**src/rtl/decoder_onehot_seq_if.sv**
```systemverilog
// Select/strobe bundle for the one-hot decoder: handshaked select in, registered one-hot out.
interface decoder_onehot_seq_if #(
    parameter int SEL_W = 2,
    parameter int OUT_W = 4
);
    logic             clr;
    logic [SEL_W-1:0] sel;
    logic             in_valid;
    logic             in_ready;
    logic             scan_start;
    logic             scan_loop;
    logic [OUT_W-1:0] dec_out;
    logic             out_valid;
    logic [SEL_W-1:0] cur_idx;
    logic             scan_done;
    logic             sel_err;

    modport slave (
        input  clr, sel, in_valid, scan_start, scan_loop,
        output in_ready, dec_out, out_valid, cur_idx, scan_done, sel_err
    );

    modport master (
        output clr, sel, in_valid, scan_start, scan_loop,
        input  in_ready, dec_out, out_valid, cur_idx, scan_done, sel_err
    );
endinterface

```
**src/rtl/decoder_onehot_seq.sv**
```systemverilog
// Registered binary-to-one-hot decoder with a direct (handshaked) mode and an
// auto-walking scan mode that holds each output high for DWELL cycles.
module decoder_onehot_seq #(
    parameter int SEL_W = 2,
    parameter int OUT_W = 4,
    parameter int DWELL = 3
) (
    input  logic                 clk,
    input  logic                 rst,
    decoder_onehot_seq_if.slave  bus
);
    localparam int CNT_W = (DWELL > 1) ? $clog2(DWELL) : 1;

    typedef enum logic [1:0] {
        IDLE = 2'd0,
        HOLD = 2'd1,
        SCAN = 2'd2
    } state_t;

    state_t           state_q;
    logic [OUT_W-1:0] dec_q;
    logic             vld_q;
    logic [SEL_W-1:0] idx_q;
    logic             done_q;
    logic             err_q;
    logic [CNT_W-1:0] cnt_q;

    logic dwell_end;
    logic last_idx;
    logic sel_ok;

    assign dwell_end = (cnt_q == CNT_W'(DWELL - 1));
    assign last_idx  = (idx_q == SEL_W'(OUT_W - 1));
    // Codes at or above OUT_W exist only when OUT_W < 2**SEL_W.
    assign sel_ok    = (32'(bus.sel) < 32'(OUT_W));

    always_ff @(posedge clk or posedge rst) begin
        if (rst) begin
            state_q <= IDLE;
            dec_q   <= '0;
            vld_q   <= 1'b0;
            idx_q   <= '0;
            done_q  <= 1'b0;
            err_q   <= 1'b0;
            cnt_q   <= '0;
        end else begin
            done_q <= 1'b0;
            err_q  <= 1'b0;
            if (bus.clr) begin
                state_q <= IDLE;
                dec_q   <= '0;
                vld_q   <= 1'b0;
                idx_q   <= '0;
                cnt_q   <= '0;
            end else begin
                case (state_q)
                    IDLE, HOLD: begin
                        if (bus.in_valid) begin
                            state_q <= HOLD;
                            if (sel_ok) begin
                                dec_q <= OUT_W'(1) << bus.sel;
                                vld_q <= 1'b1;
                                idx_q <= bus.sel;
                            end else begin
                                dec_q <= '0;
                                vld_q <= 1'b0;
                                err_q <= 1'b1;
                            end
                        end else if (bus.scan_start) begin
                            state_q <= SCAN;
                            dec_q   <= OUT_W'(1);
                            vld_q   <= 1'b1;
                            idx_q   <= '0;
                            cnt_q   <= '0;
                        end
                    end
                    SCAN: begin
                        if (dwell_end) begin
                            cnt_q <= '0;
                            if (last_idx) begin
                                done_q <= 1'b1;
                                idx_q  <= '0;
                                // Looping restarts at output 0 on the wrap edge itself, no gap.
                                if (bus.scan_loop) begin
                                    dec_q <= OUT_W'(1);
                                    vld_q <= 1'b1;
                                end else begin
                                    state_q <= IDLE;
                                    dec_q   <= '0;
                                    vld_q   <= 1'b0;
                                end
                            end else begin
                                dec_q <= dec_q << 1;
                                idx_q <= idx_q + 1'b1;
                            end
                        end else begin
                            cnt_q <= cnt_q + 1'b1;
                        end
                    end
                    default: state_q <= IDLE;
                endcase
            end
        end
    end

    assign bus.in_ready  = (state_q != SCAN);
    assign bus.dec_out   = dec_q;
    assign bus.out_valid = vld_q;
    assign bus.cur_idx   = idx_q;
    assign bus.scan_done = done_q;
    assign bus.sel_err   = err_q;
endmodule

```
**src/flat_wrapper.sv**
```systemverilog
// flat-port wrapper written by rule: the top's interface ports become plain ports
module decoder_onehot_seq_flat 
#(
    parameter int SEL_W = 2,
    parameter int OUT_W = 4,
    parameter int DWELL = 3
)
  (clk, rst, bus_clr, bus_sel, bus_in_valid, bus_scan_start, bus_scan_loop, bus_in_ready, bus_dec_out, bus_out_valid, bus_cur_idx, bus_scan_done, bus_sel_err);
  decoder_onehot_seq_if #(.SEL_W(SEL_W), .OUT_W(OUT_W)) bus_i ();
  input  logic clk;
  input  logic rst;
  input wire logic [$bits(bus_i.clr)-1:0] bus_clr;
  input wire logic [$bits(bus_i.sel)-1:0] bus_sel;
  input wire logic [$bits(bus_i.in_valid)-1:0] bus_in_valid;
  input wire logic [$bits(bus_i.scan_start)-1:0] bus_scan_start;
  input wire logic [$bits(bus_i.scan_loop)-1:0] bus_scan_loop;
  output wire logic [$bits(bus_i.in_ready)-1:0] bus_in_ready;
  output wire logic [$bits(bus_i.dec_out)-1:0] bus_dec_out;
  output wire logic [$bits(bus_i.out_valid)-1:0] bus_out_valid;
  output wire logic [$bits(bus_i.cur_idx)-1:0] bus_cur_idx;
  output wire logic [$bits(bus_i.scan_done)-1:0] bus_scan_done;
  output wire logic [$bits(bus_i.sel_err)-1:0] bus_sel_err;
  assign bus_i.clr = bus_clr;
  assign bus_i.sel = bus_sel;
  assign bus_i.in_valid = bus_in_valid;
  assign bus_i.scan_start = bus_scan_start;
  assign bus_i.scan_loop = bus_scan_loop;
  assign bus_in_ready = bus_i.in_ready;
  assign bus_dec_out = bus_i.dec_out;
  assign bus_out_valid = bus_i.out_valid;
  assign bus_cur_idx = bus_i.cur_idx;
  assign bus_scan_done = bus_i.scan_done;
  assign bus_sel_err = bus_i.sel_err;
  decoder_onehot_seq #(.SEL_W(SEL_W), .OUT_W(OUT_W), .DWELL(DWELL)) u_core (.clk(clk), .rst(rst), .bus(bus_i));
endmodule
```
**config.mk**
```make
export PLATFORM = ihp-sg13g2
export DESIGN_NAME = decoder_onehot_seq_flat
export DESIGN_NICKNAME = d
export VERILOG_FILES = /design/src/rtl/decoder_onehot_seq_if.sv /design/src/rtl/decoder_onehot_seq.sv /design/src/flat_wrapper.sv
export SDC_FILE = /design/constraint.sdc
export NUM_CORES = 1
export LEC_CHECK = 0
export BUFFER_PORTS_ARGS = -buffer_cell sg13g2_buf_2
export CORE_AREA = 30 30 93 96
export DETAILED_ROUTE_END_ITERATION = 7
export DIE_AREA = 0 0 123 126
export SLEW_MARGIN = 20
export SYNTH_ARGS = -nofsm -noshare
export SYNTH_HDL_FRONTEND = slang
export SYNTH_SLANG_ARGS = --single-unit
```
**constraint.sdc**
```tcl
create_clock -name clk -period 0.85 [get_ports clk]
set_input_delay 0.0425 -clock clk [delete_from_list [all_inputs] [get_ports clk]]
set_output_delay 0.0425 -clock clk [all_outputs]
set_load 0.01 [all_outputs]
```
Word-level counts from Yosys, hierarchy flattened
Index checks and enable logic that the tools add are counted.
- flip-flop bits (word level): 12
- input bits: 8
- output and inout port bits: 10
- word-level logic and storage cells: 62
- $add $sub $neg: 2
- equal/unequal tests: 11
- shifts and indexed selects: 1
- mux-type cells: 35
- reduce and logical (&&, ||, !) cells: 7
- operator list (kind ; number):
    $mux W2 ; 14
    $mux W4 ; 5
    $pmux W2 S2 ; 3
    $mux W1 ; 11
    $ne A3 B3 Y1 const B ; 3
    $pmux W4 S2 ; 1
    $reduce_and A4 Y1 ; 2
    $eq A2 B2 Y1 const B ; 3
    $ne A3 B2 Y1 const B ; 2
    $reduce_and A3 Y1 ; 2
    $add A2 B1 Y2 const B ; 2
    $ne A4 B4 Y1 const B ; 1
    $shl A1 B2 Y4 const A ; 1
    $reduce_bool A3 Y1 ; 1
    $eq A2 B1 Y1 const B ; 1
    $logic_not A2 Y1 ; 1
    $ne A2 B2 Y1 const B ; 1
    $pmux W1 S2 ; 1
    $reduce_or A2 Y1 ; 1

Logic depth before layout (Yosys ltp)
Gate-level depths: netlist (run 1).
- word-level depth: 5
- mapped depth: 5
- depth with buffers taken out: 5

Worst setup path before layout (run 1)
Ideal clock, no wire load.
- kind: register to register
- start point: register u_core.state_q[1]
- end point: register u_core.idx_q[1], in the netlist u_core.bus.cur_idx[1]
- data arrival time: 0.795 ns
- setup slack: -0.069 ns
- cell stages (with the launch flop): 6
- path buffers: 1
- clock period less this slack: 0.919 ns
- cell sequence: dfrbpq_1 nor2b_2 a22oi_1 buf_4 a21o_1 a21oi_2
- word-level cells in the longest chain between the ends: 4
- elaborated cells on any way between the ends: 10
- those cells by class: eq/ne (4); mux (2); reduce/logical (4)
- RTL lines (what ; RTL line ; text):
    from (decl) ; decoder_onehot_seq.sv:20 ; state_t state_q;
    from (signal assigned) ; decoder_onehot_seq.sv:39 ; state_q <= IDLE;
    from (signal assigned) ; decoder_onehot_seq.sv:50 ; state_q <= IDLE;
    from (signal assigned) ; decoder_onehot_seq.sv:59 ; state_q <= HOLD;
    $eq A2 B1 Y1 or $logic_not A2 Y1 (tied branches) ; decoder_onehot_seq.sv:56 ; case (state_q)
    $reduce_or A2 Y1 ; decoder_onehot_seq.sv:56 ;
    $ne A4 B4 Y1 (no source line) (tied with other cells) ; - ;
    $reduce_and A3 Y1 (no source line) or $mux W2 (tied branches) ; - ;
    to (signal assigned) ; decoder_onehot_seq.sv:63 ; idx_q <= bus.sel;
    to (signal assigned) ; decoder_onehot_seq.sv:94 ; idx_q <= idx_q + 1'b1;
    to (decl) ; decoder_onehot_seq.sv:23 ; logic [SEL_W-1:0] idx_q;
Parallel ways exist; a longest one is shown, timed or not.
A chain may end at the register's enable or synchronous reset.

Worst setup path after layout (run 1)
- start point: register u_core.state_q[1]
- end point: register u_core.dec_q[1], in the netlist u_core.bus.dec_out[1]
- word-level cells in the longest chain between the ends: 4
- elaborated cells on any way between the ends: 10
- those cells by class: eq/ne (4); mux (2); reduce/logical (4)
- RTL lines (what ; RTL line ; text):
    $eq A2 B1 Y1 or $logic_not A2 Y1 (tied branches) ; decoder_onehot_seq.sv:56 ;
    $reduce_or A2 Y1 ; decoder_onehot_seq.sv:56 ;
    $ne A4 B4 Y1 (no source line) (tied with other cells) ; - ;
    $reduce_and A3 Y1 (no source line) or $mux W4 (tied branches) ; - ;
    to (signal assigned) ; decoder_onehot_seq.sv:61 ; dec_q <= OUT_W'(1) << bus.sel;
    to (signal assigned) ; decoder_onehot_seq.sv:93 ; dec_q <= dec_q << 1;
    to (decl) ; decoder_onehot_seq.sv:21 ; logic [OUT_W-1:0] dec_q;
Parallel ways exist; a longest one is shown, timed or not.

==> results.cfg, run 1 <==
[worst_setup_path]
type_of_origin_of_the_critical_path = flip-flop
critical-path-slowest-cell = dfrbpq_2
cp_data_required_time_ps = 880
critical_path.max_fanout = 5
worst_ep_arrival_time_ps = 950
crit_path_end_kind = flip-flop
worstPathBufferInverterCount = 1
critPathTopFamily = compound AO/OA/AOI/OAI gates
crit_chain = nor2b_2, a22oi_1, buf_2, nor2_2, a221oi_1
path_class = reg -> reg
critPathMaxStageDelay_ps = 210

[sta]
final-max-slew-violation-count = 0
fanout_violations = 0
report.final.setup_viol = 7
final_critical_path_setup_slack_ps = -73.0
max-slew-margin-rel_pct = 92.9
hold_viol = 0
setup_repair_after_global_routing_missed_its_margin = yes
final.setup_skew_ps = 1.54
worst-slew-pin-transition_ps = 179
timing.final.crit_share_pct = 109
min_period_ps = 923
maxClockFrequency_mhz = 1080

[die]
top_level_ports = 18
fp.dieH_um = 126
die-area_um2 = 15500
initial_utilization_pct = 30.5
core_area_um2 = 4010
row_count = 17
nWellTaps = 0
die_x_um = 123

[global_routing]
grt_util_all_layers_pct = 2.56
initial_antenna_violation_count = 0
grt_use_metal3_pct = 4.77
wire_length_of_the_first_global_routing_pass_um = 4450
grtUsagemetal4_pct = 0
gr-max-usage-layer = Metal2
global_route.overflow_total = 0
largest_net_degree_at_the_start_of_global_routing = 9
first_global_vias = 730
globalRoutemetal2Util_pct = 5.56

[clock_tree]
worst_skew_pair.late_latency_ps = 170
htree_num_levels = 1
path_clk_slew_ps = 70
cts-buffers-inserted = 3
clock_tree.buffer_depth = 2
root_buffer = buf_2
cts.sink_count = 12
tritoncts = done

[min_path]
hold_path.class = in -> reg

[drt]
first_iter_violations = 74
via_per_inst = 5.80
drt_first_pass_iters = 4
drc_errors = 0
postRouteAntennaNets = 0
routed-via-count = 707
postRouteWirelength_um = 2880
detail_route.wl_per_cell_um = 23.6

[yosys]
post_synth_top_area_share_pct = 48.1
synth.largest_area_cell = dfrbpq_1
synth-seq-cells = 12
synth_area_um2 = 1220
yosys_warnings = 1
yosysUniqueCellTypes = 25
share_of_synthesized_area_occupied_by_flip_flops_and_latches_pct = 48.1
post_synthesis_area_per_instance_um2 = 15.1
ys.flop_type = dfrbpq_1
yosysMostFrequentCell = dfrbpq_1
syn-num-nets = 89
synth.top_cells.by_count = dfrbpq_1 (12), nor2_1 (10), inv_1 (9), a21oi_1 (7), nand2_1 (5)
postSynthCellCount = 81
synthTopCellsByArea = dfrbpq_1 (48%), nor2_1 (5.9%), a21oi_1 (5.2%)

[power]
leakage_uw = 0.153
max-vdd-ir-drop_v = 0.00796
cellPowerDensity_nw_per_um2 = 738
report.power.total_uw = 1220

[final_layout]
flow.area_growth_from_synthesis_pct = 34.8
antennaDiodeCount = 0
instances_no_fill = 122
nNetsFinal = 131
drive_gt1_share_pct = 32.8
final_area_um2 = 1650

[placement]
detailedPlacementHpwl_um = 2310
global_placer_s_final_weighted_congestion = 0.511
dpl_cell_area_um2 = 1510
dpl_cells = 115
place.port_buffers = 16

[run_status]
status = complete, but fails checks
failed_checks = setup timing

[run]
timing.max_cap.violations = 0
[placed cells by master (no fill, tap or decap), types with 2 or more instances in the layout]
cell	netlist	final
buf_2	0	24
buf_1	2	17
dfrbpq_1	12	11
inv_1	9	9
nor2_1	10	8
a21oi_1	7	6
nand2_1	5	5
a221oi_1	4	4
a22oi_1	3	3
nand4_1	3	3
buf_8	0	3
or2_1	2	2
nor2b_2	1	2
nand3_1	2	2
a21o_1	2	2
o21ai_1	2	2
nor2b_1	3	2
nor3_2	0	2
nor3_1	4	2
nor2_2	0	2
a21oi_2	1	2
or2_2	2	2
[layer usage]
metal / up-vias / routed length (um)
Metal5: - / 0
Metal3: 17 / 1460
Metal4: 0 / 111
Metal2: 323 / 1310
Metal1: 367 / -
[state kept, by name, indices dropped and copies added (netlist names)]
signal / cells
u_core.bus.dec_out: 4
u_core.bus.cur_idx: 2
u_core.cnt_q: 2
u_core.state_q: 2
u_core.bus.out_valid: 1
u_core.bus.scan_done: 1
[cells by family after synthesis]
| logic type | share of synthesized area [%] |
|---|---|
| AND/OR/NAND/NOR | 25.1 |
| other | 0.594 |
| multiplexers | 1.49 |
| AO/OA/AOI/OAI | 17.4 |
| flip-flops | 48.1 |
| buffers and inverters | 7.28 |
[path summary, 6_finish.rpt]
path / from / endpoint / slack [ps] / cells past startpoint
max in group asynchronous: rst / u_core.bus.dec_out[0] / 470 / 3
max reg2reg: u_core.state_q[1] / u_core.bus.dec_out[1] / -70 / 5
min reg2reg: u_core.bus.dec_out[3] / u_core.bus.dec_out[3] / 300 / 2
min in group asynchronous: rst / u_core.state_q[1] / 170 / 2
min: bus_clr / u_core.bus.cur_idx[0] / 40 / 2
max: u_core.state_q[1] / u_core.bus.dec_out[1] / -70 / 5
[final cells by class]
class                      instances  area (um2)
clock buffer                       4        34.5
fill                             263        2360
inverter                          10        67.1
multi-input combinational         55         570
sequential                        12         590
tie                                1        7.26
timing repair buffer              40         377
[report_power, final]
part / internal (uW) / total (uW) / switching (uW)
logic: 97.7 / 199 / 101
registers: 797 / 811 / 14.1
clock network: 83.9 / 205 / 121
total: 978 / 1220 / 237
[through the flow]
stage	hold WS, ps	utilization (%)	setup slack (ps)	setup TNS, ps
after global routing	41.5	41.0	-129	-774
final	41.6	41.0	-73.0	-373
after detailed placement	223	37.7	-71.3	-283
after floorplan	101	-	-48.2	-199
after global placement	226	37.7	-35.8	-61.6
after CTS	33.7	40.5	-65.3	-350
[repair_timing]
item | 4_1_cts | 5_1_grt
hold buffers | 0 | 0
endpoints found under the hold margin | 0 | 0
setup buffers | 2 | 1
gates resized for setup | 11 | 4
setup endpoints to repair | 9 | 11
pin swaps | 7 | 4
(Power assumes the default switching activity.)
==> inputs of run 2 (changes only) <==
--- a/config.mk
+++ b/config.mk
@@ -7,6 +7,7 @@
 export LEC_CHECK = 0
 export BUFFER_PORTS_ARGS = -buffer_cell sg13g2_buf_2
 export CORE_AREA = 30 30 93 96
+export CTS_CLUSTER_SIZE = 5
 export DETAILED_ROUTE_END_ITERATION = 7
 export DIE_AREA = 0 0 123 126
 export SLEW_MARGIN = 20
==> constraint.sdc (replaced) <==
create_clock -name clk -period 1.1 [get_ports clk]
set_input_delay 0.055 -clock clk [delete_from_list [all_inputs] [get_ports clk]]
set_output_delay 0.055 -clock clk [all_outputs]
set_load 0.01 [all_outputs]
==> results.cfg, run 2 (synthesis gave the netlist of run 1 again) <==
[run_status]
status = completed

[min_path]
hold_path_depth = 2
hold-path-endpoint = u_core.bus.dec_out[3]
hold_path.class = in -> reg
worst_hold_startpoint = bus_clr

[die]
core_area_um2 = 4010
die_x_um = 123
row_count = 17
nWellTaps = 0
die-area_um2 = 15500
fp.dieH_um = 126
top_level_ports = 18
initial_utilization_pct = 30.5

[clock_tree]
clock_tree.buffer_depth = 2
root_buffer = buf_2
htree_num_levels = 1
path_clk_slew_ps = 70
worst_skew_pair.late_latency_ps = 170
cts.sink_count = 12
cts.hold.buffers_added = 0
tritoncts = done
cts-buffers-inserted = 3

[sta]
min_period_ps = 1000
final.hold.worst_slack_ps = 59.5
finalSetupTns_ps = 0
report.final.setup_viol = 0
worst-slew-pin-transition_ps = 165
setup_repair_after_global_routing_missed_its_margin = no
final-max-slew-violation-count = 0
fanout_violations = 0
final.setup_skew_ps = 4.97
max-slew-margin-rel_pct = 93.4
final_critical_path_setup_slack_ps = 98.4
maxClockFrequency_mhz = 998
timing.final.crit_share_pct = 91.1
hold_viol = 0

[final_layout]
flow.area_growth_from_synthesis_pct = 18.0
layout_common_cells = buf_2 (20), dfrbpq_1 (11), nor2_1 (10), inv_1 (9)
max_reg_flops = 4
drive_gt1_share_pct = 25.5
commonest_non_fill_non_tap_cell_in_the_layout = buf_2
antennaDiodeCount = 0
num-fill-cells = 273
nNetsFinal = 116
post-route-util_pct = 35.9

[power]
power.share.switching_pct = 18.7
cellPowerDensity_nw_per_um2 = 619
sequentialPowerShare_pct = 70.7
net-switching-power_uw = 167
max-vdd-ir-drop_v = 0.00245
p_clk_share_pct = 16.0
power.combinational.fraction_pct = 13.4
report.power.total_uw = 892
power.internal_uw = 725
leakage_uw = 0.163

[worst_setup_path]
crit_path_end_kind = flip-flop
cp_data_required_time_ps = 1140
critical_path.max_fanout = 7
worst_ep_arrival_time_ps = 1050
reg2reg_setup_slack_ps = 100
timing.reg2reg.worst_path_depth = 7
path_class = reg -> reg
crit-reg2reg-capture = u_core.bus.dec_out[3]
type_of_origin_of_the_critical_path = flip-flop
critical_path.reg2reg.startpoint = u_core.state_q[1]

[global_routing]
wire_length_of_the_first_global_routing_pass_um = 4130
first_global_vias = 613
global_route.overflow_total = 0
grt_util_all_layers_pct = 2.42
largest_net_degree_at_the_start_of_global_routing = 9
initial_antenna_violation_count = 0

[drt]
metal2_length_um = 1320
via_per_inst = 5.81
first_iter_violations = 33
drc_errors = 0
drt_first_pass_iters = 4
wl_metal3_um = 1300
routed-via-count = 616
postRouteAntennaNets = 0
metal4WireLength_um = 58
postRouteWirelength_um = 2680
detail_route.wl_per_cell_um = 25.3

[placement]
global_placer_s_final_weighted_congestion = 0.517
detailedPlacementHpwl_um = 2220
place_worst_setup_slack_ps = 80.7
place.port_buffers = 16

[run]
timing.max_cap.violations = 0
[run 2: final cells by class]
class / instances / area, um2 / share of cell area (%)
Multi-Input combinational cell: 55 / 537 / 37.3
Inverter: 10 / 59.9 / 4.16
Clock buffer: 3 / 27.2 / 1.89
Timing Repair Buffer: 25 / 220 / 15.2
Sequential cell: 12 / 590 / 40.9
Tie cell: 1 / 7.26 / 0.504
[run 2: critical path, cell delays in order, from the launching register on]
cell and delay, ps:
dfrbpq_2 220, nor2b_2 100, buf_4 90, inv_4 40, buf_1 110, nand4_1 130
a21o_1 130, a21oi_1 70
[run 2: power groups by stage]
| stage | sequential (uW) | combinational, uW | clock, uW |
|---|---|---|---|
| global placement | 641 | 114 | 0 |
| global route | 631 | 132 | 168 |
| floorplan | 642 | 65.8 | 0 |
| finish | 630 | 119 | 142 |
| CTS | 629 | 118 | 152 |
| detailed placement | 641 | 118 | 0 |
[run 2: what timing repair did]
action / CTS / global route
hold endpoints to repair: 0 / 0
gates resized for setup: 0 / 1
setup buffers: 0 / 2
endpoints found under the setup margin: 0 / 6
[run 2: metrics by stage]
step                      cells  instance area, um2
after floorplan              81                1220
after global placement      101                1390
after detailed placement    101                1390
after CTS                   104                1420
after global routing        106                1440
final                       106                1440
[run 2: per-layer routing]
layer	vias to the layer above	track usage, %	part of all wire, %
Metal5	-	0	0
Metal4	0	0	2.2
Metal3	11	4.19	49
Metal2	269	5.65	49
Metal1	336	-	-
[run 2: how the worst max path moves through the flow]
stage,from,endpoint,depth (start not counted)
finish,u_core.state_q[1],u_core.bus.dec_out[3],7
global route,u_core.state_q[1],u_core.bus.dec_out[3],7
CTS,u_core.state_q[1],u_core.bus.dec_out[3],5
detailed placement,u_core.state_q[1],u_core.bus.dec_out[3],5
global placement,u_core.state_q[1],u_core.bus.dec_out[3],5
floorplan,u_core.state_q[1],u_core.bus.cur_idx[1],5
==> inputs of run 3 (changes only) <==
--- a/config.mk
+++ b/config.mk
@@ -6,10 +6,13 @@
 export NUM_CORES = 1
 export LEC_CHECK = 0
 export BUFFER_PORTS_ARGS = -buffer_cell sg13g2_buf_2
+export CELL_PAD_IN_SITES_DETAIL_PLACEMENT = 1
+export CELL_PAD_IN_SITES_GLOBAL_PLACEMENT = 2
 export CORE_AREA = 30 30 93 96
 export CTS_CLUSTER_SIZE = 5
 export DETAILED_ROUTE_END_ITERATION = 7
 export DIE_AREA = 0 0 123 126
+export PLACE_DENSITY_LB_ADDON = 0.1
 export SLEW_MARGIN = 20
 export SYNTH_ARGS = -nofsm -noshare
 export SYNTH_HDL_FRONTEND = slang
==> results.cfg, run 3 (synthesis gave the netlist of run 1 again) <==
[final_layout]
num-fill-cells = 310
nNetsFinal = 117
drive_gt1_share_pct = 26.2
flow.area_growth_from_synthesis_pct = 19.5
layout_common_cells = buf_2 (22), dfrbpq_1 (12), nor2_1 (10), inv_1 (9), a21oi_1 (7)
instances_no_fill = 107
antennaDiodeCount = 0
max_reg_flops = 4
commonest_non_fill_non_tap_cell_in_the_layout = buf_2

[placement]
detailedPlacementHpwl_um = 2290
dpl_cells = 103
global_placer_s_final_weighted_congestion = 0.487
place.port_buffers = 16

[clock_tree]
tritoncts = done
path_clk_slew_ps = 70
root_buffer = buf_2
cts.sink_count = 12
worst_skew_pair.late_latency_ps = 170
cts-buffers-inserted = 3
clock_tree.buffer_depth = 2
htree_num_levels = 1

[power]
cellPowerDensity_nw_per_um2 = 620
sequentialPowerShare_pct = 69.3
net-switching-power_uw = 176
power.internal_uw = 729
leakage_uw = 0.153
p_clk_share_pct = 16.7
power.combinational.fraction_pct = 14.0
max-vdd-ir-drop_v = 0.00480
power.share.switching_pct = 19.5

[die]
row_count = 17
fp.dieH_um = 126
top_level_ports = 18
initial_utilization_pct = 30.5
nWellTaps = 0
die_x_um = 123
core_area_um2 = 4010
die-area_um2 = 15500

[drt]
routed-via-count = 615
detail_route.wl_per_cell_um = 27.0
postRouteAntennaNets = 0
drc_errors = 0
first_iter_violations = 27
via_per_inst = 5.75
postRouteWirelength_um = 2890
drt_first_pass_iters = 3

[worst_setup_path]
reg2reg_setup_slack_ps = 110
cp_data_required_time_ps = 1140
critical_path.reg2reg.startpoint = u_core.cnt_q[1]
type_of_origin_of_the_critical_path = flip-flop
critical_path.max_fanout = 5
crit_path_end_kind = flip-flop
crit-reg2reg-capture = u_core.bus.out_valid
startpoint = u_core.cnt_q[1]
path_class = reg -> reg
timing.reg2reg.worst_path_depth = 5
timing.critical_path.to = u_core.bus.out_valid
worst_ep_arrival_time_ps = 1040

[min_path]
hold_path.class = in -> reg

[run]
timing.max_cap.violations = 0

[sta]
final.hold.worst_slack_ps = 40.2
min_period_ps = 994
final-max-slew-violation-count = 0
timing.final.crit_share_pct = 90.3
worst-slew-pin-transition_ps = 213
setup_repair_after_global_routing_missed_its_margin = no
final.setup_skew_ps = 1.41
report.final.setup_viol = 0
maxClockFrequency_mhz = 1010
max-slew-margin-rel_pct = 91.5
finalSetupTns_ps = 0
fanout_violations = 0
hold_viol = 0

[global_routing]
first_global_vias = 676
largest_net_degree_at_the_start_of_global_routing = 9
initial_antenna_violation_count = 0
wire_length_of_the_first_global_routing_pass_um = 4410
global_route.overflow_total = 0
grt_util_all_layers_pct = 2.62

[run_status]
status = completed
run 3: cell types whose count changed in the layout (fill, tap and decap cells not counted), sizes merged:
cell / before / now
buf: 28 / 29
run 3: worst min-delay path by stage:
stage | start | to | slack [ps] | cells past startpoint
detailed placement | bus_clr | u_core.bus.out_valid | 230 | 2
global placement | bus_clr | u_core.bus.out_valid | 240 | 2
finish | bus_clr | u_core.bus.out_valid | 40 | 2
CTS | bus_clr | u_core.bus.out_valid | 40 | 2
global route | bus_clr | u_core.bus.out_valid | 30 | 2
floorplan | bus_clr | u_core.bus.dec_out[0] | 110 | 1
run 3: critical path, cell delays in order (launching register included):
cell and delay, ps:
dfrbpq_1 230, nor2b_1 140, a22oi_1 130, buf_2 120
or2_2 130, a221oi_1 110
run 3: cell type report:
cell class / instances / area, um2 / area share, %
clock buffer: 3 / 27.2 / 1.87
sequential: 12 / 588 / 40.3
tie: 1 / 7.26 / 0.498
multi-input combinational: 55 / 537 / 36.8
timing repair buffer: 26 / 240 / 16.4
inverter: 10 / 59.9 / 4.10
run 3: metal layers:
| layer | wire length [um] | GRT usage, % |
|---|---|---|
| Metal4 | 37 | 0 |
| Metal5 | 0 | 0 |
| Metal3 | 1340 | 4.43 |
| Metal2 | 1510 | 6.27 |
run 3: what timing repair did:
action	CTS	global route
setup buffers	0	1
endpoints found under the hold margin	0	0
hold buffers	0	0
gates resized for setup	0	1
setup endpoints to repair	0	7
run 3: power groups by stage:
stage | clock network (uW) | logic [uW] | registers, uW
final | 151 | 126 | 628
after CTS | 161 | 127 | 627
after floorplan | 0 | 65.8 | 642
after global routing | 173 | 142 | 628
after detailed placement | 0 | 126 | 640
after global placement | 0 | 127 | 640
run 3: through the flow:
| step | power (uW) | util [%] | setup slack (ps) | cell area [um2] |
|---|---|---|---|---|
| finish | 905 | 36.4 | 106 | 1460 |
| global route | 943 | 36.4 | 7.61 | 1460 |
| CTS | 916 | 36.1 | 49.1 | 1450 |
| detailed placement | 766 | 35.4 | 82.3 | 1420 |
| global placement | 767 | 35.4 | 99.0 | 1420 |
| floorplan | 707 | - | 181 | 1220 |
